$ cat config.mk
export PLATFORM = asap7
export DESIGN_NAME = display_scan
export DESIGN_NICKNAME = d
export VERILOG_FILES = /design/src/rtl/display_scan.sv
export SDC_FILE = /design/constraint.sdc
export NUM_CORES = 1
export LEC_CHECK = 0
export ABC_AREA = 1
export BUFFER_PORTS_ARGS = -buffer_cell BUFx2_ASAP7_75t_R
export CAP_MARGIN = 20
export CORE_ASPECT_RATIO = 0.8
export CORE_UTILIZATION = 50
export CORNER = TC
export DETAILED_ROUTE_END_ITERATION = 8
export GPL_TIMING_DRIVEN = 0
export HOLD_SLACK_MARGIN = 15.0
export MAX_ROUTING_LAYER = M5
export PLACE_DENSITY_LB_ADDON = 0.12
export SETUP_SLACK_MARGIN = 30.0
export SYNTH_ARGS = -nofsm -noshare
export SYNTH_HDL_FRONTEND = slang
export SYNTH_SLANG_ARGS = --single-unit
$ cat constraint.sdc
# times in ps, capacitances in fF
create_clock -name i_clk -period 340 [get_ports i_clk]
set_input_delay 17 -clock i_clk [delete_from_list [all_inputs] [get_ports i_clk]]
set_output_delay 17 -clock i_clk [all_outputs]
set_load 10 [all_outputs]
$ cat src/rtl/display_scan.sv
// display_scan: time-multiplexed digit scanner with double-buffered data, PWM brightness and blink mask
module display_scan #(
  parameter int SIZE       = 4,
  parameter int SEG_W      = 8,
  parameter int DIV_LOG2   = 10,
  parameter int BLINK_LOG2 = 6
) (
  input  logic                  i_clk,
  input  logic                  i_rst,
  input  logic [SIZE*SEG_W-1:0] i_data,
  input  logic                  i_load,
  input  logic [SIZE-1:0]       i_blink_mask,
  input  logic [3:0]            i_bright,
  output logic [SEG_W-1:0]      o_seg,
  output logic [SIZE-1:0]       o_dig,
  output logic                  o_frame,
  output logic                  o_ack
);
  localparam int IW = SIZE > 1 ? $clog2(SIZE) : 1;
  logic [DIV_LOG2-1:0]   r_slot;
  logic [IW-1:0]         r_idx;
  logic [BLINK_LOG2-1:0] r_fcnt;
  logic [SIZE*SEG_W-1:0] r_stage, r_shadow;
  logic                  r_pend, r_frame, r_ack;
  logic [SEG_W-1:0]      r_seg;
  logic [SIZE-1:0]       r_dig;
  logic                  w_wrap, w_fend, w_on;
  assign w_wrap = &r_slot;
  assign w_fend = w_wrap && r_idx == IW'(SIZE - 1);
  // slot 0 is a guard blank so the previous digit's segments never ghost onto the next
  assign w_on = (|r_slot) && (r_slot[DIV_LOG2-1 -: 4] <= i_bright) &&
                !(r_fcnt[BLINK_LOG2-1] && i_blink_mask[r_idx]);
  always_ff @(posedge i_clk or posedge i_rst) begin
    if (i_rst) begin
      r_slot   <= '0;
      r_idx    <= '0;
      r_fcnt   <= '0;
      r_stage  <= '0;
      r_shadow <= '0;
      r_pend   <= 1'b0;
      r_frame  <= 1'b0;
      r_ack    <= 1'b0;
      r_seg    <= '0;
      r_dig    <= '0;
    end else begin
      r_slot <= r_slot + 1'b1;
      if (w_wrap) r_idx <= w_fend ? '0 : r_idx + 1'b1;
      if (w_fend) r_fcnt <= r_fcnt + 1'b1;
      if (i_load) r_stage <= i_data;
      if (w_fend && r_pend) r_shadow <= r_stage;
      r_pend  <= i_load | (r_pend & ~w_fend);
      r_frame <= w_fend;
      r_ack   <= w_fend & r_pend;
      r_dig   <= w_on ? SIZE'(1) << r_idx : '0;
      r_seg   <= w_on ? r_shadow[r_idx*SEG_W +: SEG_W] : '0;
    end
  end
  assign o_seg   = r_seg;
  assign o_dig   = r_dig;
  assign o_frame = r_frame;
  assign o_ack   = r_ack;
endmodule

==> results of run 1 <==
[power by group through the flow]
stage / clock network, W / logic [W] / registers (W)
3_5_place_dp: 0 / 0.0000460 / 0.000242
4_1_cts: 0.000180 / 0.0000720 / 0.000235
6_report: 0.000176 / 0.0000758 / 0.000235
2_1_floorplan: 0 / 0.0000313 / 0.000240
5_1_grt: 0.000189 / 0.0000803 / 0.000235
3_3_place_gp: 0 / 0.0000425 / 0.000242
[critical path, stage by stage, from the launching register on]
cell	delay, ps
DFFASRHQNx1	71
NOR2x2	27
NAND2x2	27
NOR2x2	27
NAND3x1	28
BUFx4f	36
BUFx4f	32
OAI21x1	16
OAI21x1	10
[flip-flops by register name, summed over array words and instances (netlist names)]
register and cells:
o_frame 1, r_stage 32, r_pend 1, o_seg 8, r_slot 10, o_ack 1
r_fcnt 6, r_idx 2, o_dig 4, r_shadow 32
[layout make-up]
| type | instances | area (µm²) |
|---|---|---|
| fillers | 676 | 42.6 |
| multi-input cells | 238 | 26.2 |
| repair buffers | 194 | 14.9 |
| inverters | 60 | 2.70 |
| flip-flops and latches | 97 | 36.8 |
| well taps | 76 | 2.22 |
| plain buffers | 22 | 1.95 |
| tie cells | 97 | 4.24 |
| clock buffers | 13 | 1.44 |
[placed cells by master (no fill, tap or decap)]
cell type / n
AND3x1: 3
INVx1: 56
NAND2x2: 3
OA21x2: 2
BUFx4: 9
OAI22x1: 1
INVx2: 3
NAND3x1: 3
NOR2x1: 48
XNOR2x2: 1
XOR2x2: 9
DFFASRHQNx1: 97
TIEHIx1: 97
OR2x2: 1
NOR3x1: 7
NAND2x1: 17
BUFx2: 201
BUFx8: 1
OA22x2: 10
AOI211x1: 5
BUFx6f: 3
AOI22x1: 4
AOI21x1: 5
AND2x2: 4
BUFx4f: 2
AO21x1: 33
BUFx10: 1
BUFx3: 10
BUFx16f: 1
OR3x1: 7
OAI21x1: 71
INVx3: 1
OR4x1: 1
NOR2x2: 3
BUFx24: 1
[logic make-up (layout without fill, tap and decap cells)]
group | Yosys count | after routing | synth area share (%)
AOI/OAI and AO/OA | 131 | 131 | 22.2
xor gates and xnor gates | 10 | 10 | 2.37
buffers and inverters | 82 | 289 | 6.71
DFF | 97 | 97 | 54.4
other | 1 | 97 | 0.0648
and+or+nand+nor | 97 | 97 | 14.2
[what timing repair did]
| item | CTS | global route |
|---|---|---|
| setup endpoints to repair | 10 | 16 |
| hold endpoints to repair | 131 | 13 |
| hold buffers | 117 | 13 |
| setup buffers | 2 | 5 |
| gates resized for setup | 1 | 3 |
| gates cloned | 0 | 0 |
[metrics by stage]
stage	hold WS, ps	total power, W	cell area [µm²]	cells
after floorplan	24.1	0.000272	71.7	514
after global placement	40.6	0.000284	78.0	645
after detailed placement	35.7	0.000288	78.8	647
after CTS	15.2	0.000487	88.9	779
after global routing	15.7	0.000504	90.4	797
final	18.1	0.000487	90.4	797
[layer usage]
layer  routed length (µm)  track usage, %  up-vias  share of wire [%]
M1                      -               -     1849                  -
M2                    494            19.7     2512                 39
M4                    101            3.58       37                8.0
M7                      0               -        -                  0
M5                     39            2.20        0                3.1
M6                      0               -        0                  0
M3                    625            18.0      202                 50
[worst paths after layout]
check,end,cells after the start
hold reg to reg,r_shadow[8],1
min in group asynchronous,o_frame,6
setup / recovery,r_shadow[19],8
setup reg to reg,r_shadow[19],8
max in group asynchronous,r_stage[30],6
hold / removal,r_stage[17],5
==> qor.txt, run 1 <==
Pwr Density -> 5390 nW/µm²
Ports -> 57
Post-synth top area cell -> DFFASRHQNx1
Status -> finished, final reports clean
PortBufs -> 55
Psw -> 0.000146 W
Switch share -> 29.9%
Clock network power share -> 36.2%
CP Launch Type -> flip-flop
Slew Limit Fails -> 0
Crit path launch -> r_slot[0]
Worst hold start -> i_data[17]
Die area -> 186 µm²
Inserted Clock Buffers -> 9
Worst Path Max Fanout -> 10
Gpl congestion -> 0.564
Clock skew -> 4.59 ps
Critical path data required time -> 387 ps
Count of state elements after synthesis -> 97
Worst Hold Class -> primary input to flip-flop
Drt drc -> 0
Reg2reg start -> r_slot[0]
Synth warn -> 1
Register area share after synthesis -> 54.4%
Area growth from synthesis to layout -> 33.8%
Wirelength, routed -> 1260 µm
Clock tree root driver cell -> BUFx4
Worst Slack Setup Final -> 40.8 ps
Cell Int Power -> 0.000341 W
Global route total overflow -> 0
Critical path arrival -> 346 ps
Slew @ Worst Pin -> 83.7 ps
Dpl ws -> 13.7 ps
Nets@finish -> 762
Die H -> 12.4 µm
Via/cell ratio -> 5.77
Core area -> 133 µm²
Initial DRC count -> 40
Clock Sinks -> 97
Total global routing track utilization -> 11.6%
Post-synth ARST share -> 100%
Sequential fraction of design power -> 48.2%
H-tree levels -> 3
Synth unique cells -> 28
Fin Setup TNS -> 0 ps
Mean area per synthesized cell -> 0.162 µm²
Chip width -> 15.0 µm
Antenna cells -> 0
Worst setup path category -> flip-flop to flip-flop
CTS Buffer Depth -> 2
CP Capture Type -> flip-flop
Routed length per instance -> 1.58 µm
Max Cap Violations -> 0
Drt first pass iters -> 4
Logic pwr share -> 15.6%
First-pass GRT wire length -> 2080 µm
Dpl hpwl -> 888 µm
Post-DRT Antenna Nets -> 0
Post-Route Utilization -> 68.0%
TritonCTS clock tree -> built
Synth Flop Type -> DFFASRHQNx1
Synthesized cell area -> 67.5 µm²
Share of cells above drive strength 1 -> 36.9%
VDD IR max -> 2.25 mV
Fin crit share -> 88.0%
Leak Pwr -> 66.7 nW
Clk pin slew, worst setup/hold paths -> 26 ps
Top-count cell post-synth -> DFFASRHQNx1
Number of global-route vias before repair -> 4427
FMAX -> 3340 MHz
Synth top area share -> 54.4%
RSZ-0062 raised after global routing -> no
Rows -> 38
Cell count after synthesis -> 418
Setup violations, final -> 0
Worst R2R Setup Slack -> 41 ps
Initial Util -> 50.8%
Top cells by count, synth -> DFFASRHQNx1, OAI21x1, INVx1
Via count -> 4600
Skew-Pair Late Insertion Delay -> 66 ps
Largest net degree at the start of global routing -> 43
Slew HR -> 73.8%
Tmin final -> 299 ps
Synth area leaders -> DFFASRHQNx1, OAI21x1, NOR2x1
Final Hold Fails -> 0
(Power assumes the default switching activity.)
==> run 2, diff against run 1 <==
- clock period: 340 -> 324 ps (I/O delays scaled with it)
==> qor.txt, run 2 (synthesis results as in run 1) <==
Area occupied by multi-input gates -> 26.4 µm²
Initial DRC count -> 62
M2 WL -> 487 µm
Routed length per instance -> 1.57 µm
Worst Hold Class -> primary input to flip-flop
M4 routed WL -> 115 µm
Worst Path Max Fanout -> 10
Skew-Pair Late Insertion Delay -> 66 ps
Seq. cell area -> 36.8 µm²
Worst r2r path cells -> 8
Stages on worst setup path -> 8
Post-DRT Antenna Nets -> 0
Worst Slack Setup Final -> 40.9 ps
Clk pin slew, worst setup/hold paths -> 26 ps
Regs by FF count -> r_shadow: 32 flops, r_stage: 32 flops, r_slot: 10 flops
Rows -> 38
Share of cells above drive strength 1 -> 38.2%
Chip width -> 15.0 µm
VDD IR max -> 2.55 mV
Dpl ws -> 8.00 ps
Critical path arrival -> 330 ps
Setup violations, final -> 0
H-tree levels -> 3
Tmin final -> 283 ps
CP Capture Type -> flip-flop
Slew HR -> 70.6%
Initial Util -> 50.8%
Leak Pwr -> 68.0 nW
Non-Filler Instances -> 809
Critical path data required time -> 371 ps
Hold_ws -> 18.5 ps
Drt first pass iters -> 4
Slowest-stage cell, CP -> DFFASRHQNx1
First-pass GRT wire length -> 2120 µm
Placed Cells incl. Taps -> 647
FMAX -> 3530 MHz
CTS Buffer Depth -> 2
TritonCTS clock tree -> built
Tot Pwr -> 0.000493 W
WP buf/inv -> 2
Die H -> 12.4 µm
Clock Sinks -> 97
Slew Limit Fails -> 0
Die area -> 186 µm²
Largest net degree at the start of global routing -> 46
Dpl hpwl -> 885 µm
Min-Delay Path Depth -> 5
Core area -> 133 µm²
Global route total overflow -> 0
Pwr Density -> 5400 nW/µm²
Gpl congestion -> 0.559
Filler Cells Inserted -> 687
Via count -> 4745
Wirelength, routed -> 1270 µm
PortBufs -> 55
Nets@finish -> 774
M3 WL post-DR -> 630 µm
Post-Route Utilization -> 68.7%
Total global routing track utilization -> 11.7%
Area growth from synthesis to layout -> 35.2%
Via/cell ratio -> 5.87
Commonest non-fill, non-tap cells in the layout -> BUFx2, DFFASRHQNx1, TIEHIx1
Drt drc -> 0
Status -> finished, final reports clean
Final Hold Fails -> 0
Worst setup path category -> flip-flop to flip-flop
Critical Path, Cell by Cell -> NOR2x2 -> NAND2x2 -> NOR2x2 -> NAND3x2 -> BUFx6f -> BUFx4f -> OAI21x1 -> OAI21x1
RSZ-0062 raised after global routing -> no
Clock tree root driver cell -> BUFx4
Family with the most delay on the worst path -> simple AND/OR/NAND/NOR gates
Fin crit share -> 87.4%
Max Cap Violations -> 0
Number of global-route vias before repair -> 4652
Antenna cells -> 0
Inserted Clock Buffers -> 9
Commonest non-fill, non-tap cell in the layout -> BUFx2
Ports -> 57
CP peak stage delay -> 70 ps
Slew @ Worst Pin -> 94.0 ps
Clock skew -> 4.59 ps
CP Launch Type -> flip-flop
-- run 2: changes by cell type in the layout (fill, tap and decap cells not counted) --
cell,previous run,this run
BUFx10,1,0
BUFx2,201,209
BUFx3,10,15
BUFx4f,2,1
BUFx6f,3,4
BUFx8,1,0
INVx3,1,2
NAND3x1,3,2
NAND3x2,0,1
NOR2x1,48,47
NOR2x2,3,4
-- run 2: final timing paths --
kind | endpoint | slack [ps] | from
hold / removal | r_stage[10] | 18 | i_data[10]
hold reg to reg | r_shadow[30] | 53 | r_stage[30]
max in group asynchronous | r_stage[20] | 221 | i_rst
min in group asynchronous | r_fcnt[3] | 35 | i_rst
setup reg to reg | r_shadow[19] | 41 | r_slot[0]
setup / recovery | r_shadow[19] | 41 | r_slot[0]
-- run 2: where the power goes --
group	internal, W	leakage, nW	switching (W)
registers	0.000235	15.0	0.0000106
clock network	0.0000606	1.36	0.000106
logic	0.0000439	51.7	0.0000370
total	0.000340	68.0	0.000153
-- run 2: final cells by class --
cell class / count / share of cell area, %
Tap cell: 76 / 2.43
Buffer: 22 / 2.17
Clock inverter: 1 / 0.0798
Sequential cell: 97 / 40.3
Inverter: 60 / 2.95
Timing Repair Buffer: 206 / 17.3
Multi-Input combinational cell: 238 / 28.9
Clock buffer: 12 / 1.25
Tie cell: 97 / 4.65
-- run 2: worst min-delay path, stage by stage --
cell    delay [ps]
BUFx2           15
BUFx2           18
BUFx2           18
AO21x1          18
BUFx2           17
-- run 2: metrics by stage --
stage / instance area (µm²) / TNS (ps)
2_1_floorplan: 71.8 / 0
3_3_place_gp: 78.0 / -2635
3_5_place_dp: 78.8 / 0
4_1_cts: 89.3 / 0
5_1_grt: 91.3 / 0
6_report: 91.3 / 0
-- run 2: per-layer routing --
| layer | track usage (%) | up-vias | part of all wire, % |
|---|---|---|---|
| M1 | - | 1872 | - |
| M2 | 20.2 | 2595 | 38 |
| M3 | 18.1 | 239 | 50 |
| M4 | 3.71 | 39 | 9.1 |
| M5 | 1.95 | 0 | 2.6 |
| M6 | - | 0 | 0 |
| M7 | - | - | 0 |
-- run 2: timing repair --
item / in CTS / in global routing
endpoints found under the setup margin: 30 / 36
hold endpoints to repair: 86 / 18
gates cloned: 0 / 0
pin swaps: 0 / 2
resized for setup: 3 / 3
setup buffers: 5 / 7
hold buffers: 120 / 17
==> run 3, diff against run 2 <==
- PLACE_DENSITY: not set -> 0.68
- PLACE_DENSITY_LB_ADDON: 0.12 -> not set
==> qor.txt, run 3 (synthesis results as in run 1) <==
Status -> finished, final reports clean
Area growth from synthesis to layout -> 36.5%
RSZ-0062 raised after global routing -> no
First-pass GRT wire length -> 2180 µm
Largest net degree at the start of global routing -> 39
Ports -> 57
Nets@finish -> 777
PortBufs -> 55
Initial DRC count -> 95
Rows -> 38
Design Area, Final -> 92.2 µm²
Tmin final -> 278 ps
Regs by FF count -> r_shadow: 32 flops, r_stage: 32 flops, r_slot: 10 flops
Drt drc -> 0
Critical Path, Cell by Cell -> NOR2x2 -> NAND2x2 -> NOR2x2 -> NAND3x2 -> BUFx6f -> BUFx4f -> OAI21x1 -> OAI21x1
Dpl hpwl -> 886 µm
Number of global-route vias before repair -> 4619
Dpl ws -> 8.50 ps
Inserted Clock Buffers -> 9
Worst setup path category -> flip-flop to flip-flop
Slowest-stage cell, CP -> DFFASRHQNx1
Final Hold Fails -> 0
Clk pin slew, worst setup/hold paths -> 28 ps
Slew HR -> 66.8%
Wirelength, routed -> 1310 µm
CP peak stage delay -> 70 ps
Via/cell ratio -> 5.89
CP Launch Type -> flip-flop
Filler Cells Inserted -> 678
Die area -> 186 µm²
Clock skew -> 4.36 ps
Commonest non-fill, non-tap cells in the layout -> BUFx2, DFFASRHQNx1, TIEHIx1
Worst Hold Class -> primary input to flip-flop
Die H -> 12.4 µm
Post-DRT Antenna Nets -> 0
Setup violations, final -> 0
CP Capture Type -> flip-flop
Leak Pwr -> 69.3 nW
Worst Path Max Fanout -> 10
Post-DP Area -> 78.7 µm²
Via count -> 4797
Critical path data required time -> 372 ps
Antenna cells -> 0
CTS Buffer Depth -> 2
Clock tree root driver cell -> BUFx4
H-tree levels -> 3
Commonest non-fill, non-tap cell in the layout -> BUFx2
Total global routing track utilization -> 11.9%
FMAX -> 3590 MHz
Skew-Pair Late Insertion Delay -> 66 ps
Gpl congestion -> 0.569
VDD IR max -> 2.90 mV
Core area -> 133 µm²
Slew Limit Fails -> 0
Fin crit share -> 85.9%
Routed length per instance -> 1.61 µm
Share of cells above drive strength 1 -> 38.7%
Worst Slack Setup Final -> 45.6 ps
Clock Sinks -> 97
Chip width -> 15.0 µm
Max Cap Violations -> 0
Initial Util -> 50.8%
TritonCTS clock tree -> built
Critical path arrival -> 326 ps
Global route total overflow -> 0
Drt first pass iters -> 4
Pwr Density -> 5870 nW/µm²
Slew @ Worst Pin -> 106 ps
-- run 3: cell count changes in the layout (fill, tap and decap cells not counted), sizes merged --
cell,delta
BUF,+4
INV,+2
-- run 3: worst paths after layout --
path                             startpoint           end  slack (ps)  depth (start not counted)
worst max-delay path              r_slot[0]  r_shadow[21]          46                          8
worst min-delay path             i_data[14]   r_stage[14]          19                          5
worst max register to register    r_slot[0]  r_shadow[21]          46                          8
worst min register to register  r_stage[11]  r_shadow[11]          53                          1
max in group asynchronous             i_rst   r_stage[31]         244                          6
min in group asynchronous             i_rst     r_slot[0]          23                          6
-- run 3: final cells by class --
cell class / instances / area (µm²) / area share [%]
Inverter: 60 / 2.70 / 2.93
Multi-Input combinational cell: 238 / 26.4 / 28.6
Clock inverter: 3 / 0.248 / 0.269
Timing Repair Buffer: 209 / 16.0 / 17.3
Buffer: 22 / 1.98 / 2.15
Tap cell: 76 / 2.22 / 2.40
Sequential cell: 97 / 36.8 / 39.9
Tie cell: 97 / 4.24 / 4.60
Clock buffer: 13 / 1.65 / 1.79
-- run 3: routing by layer --
metal  global-route usage, %  part of all wire, %  wire (µm)
M7                         -                    0          0
M2                      21.1                   39        509
M3                      18.5                   50        662
M5                      1.95                  2.6         34
M6                         -                    0          0
M4                      3.27                  8.0        105
-- run 3: where the power goes --
part | switching, W | total, W | internal [W]
clock network | 0.000116 | 0.000214 | 0.0000980
registers | 0.0000108 | 0.000246 | 0.000235
logic | 0.0000376 | 0.0000816 | 0.0000440
total | 0.000164 | 0.000541 | 0.000377
-- run 3: timing repair --
item                                    in CTS  in global routing
pin swaps                                    0                  2
endpoints found under the setup margin      29                 41
hold endpoints to repair                   131                  5
hold buffers                               134                  5
setup buffers                                5                  8
resized for setup                            3                  3
cloned                                       0                  0
-- run 3: critical path, delay by kind of cell, from the launching register on --
kind                   cells  cell delay [ps]
AND/OR/NAND/NOR            4              100
flip-flops                 1               70
buffers and inverters      2               58
AO/OA/AOI/OAI              2               26
-- run 3: metrics by stage --
stage	utilization [%]	power, W	hold WS [ps]	TNS [ps]	instances
floorplan	-	0.000285	23.3	0	514
global placement	58.7	0.000298	39.7	-2727	645
detailed placement	59.2	0.000301	37.4	0	647
CTS	68.3	0.000542	14.7	0	802
global route	69.3	0.000560	16.5	0	815
finish	69.3	0.000541	18.9	0	815
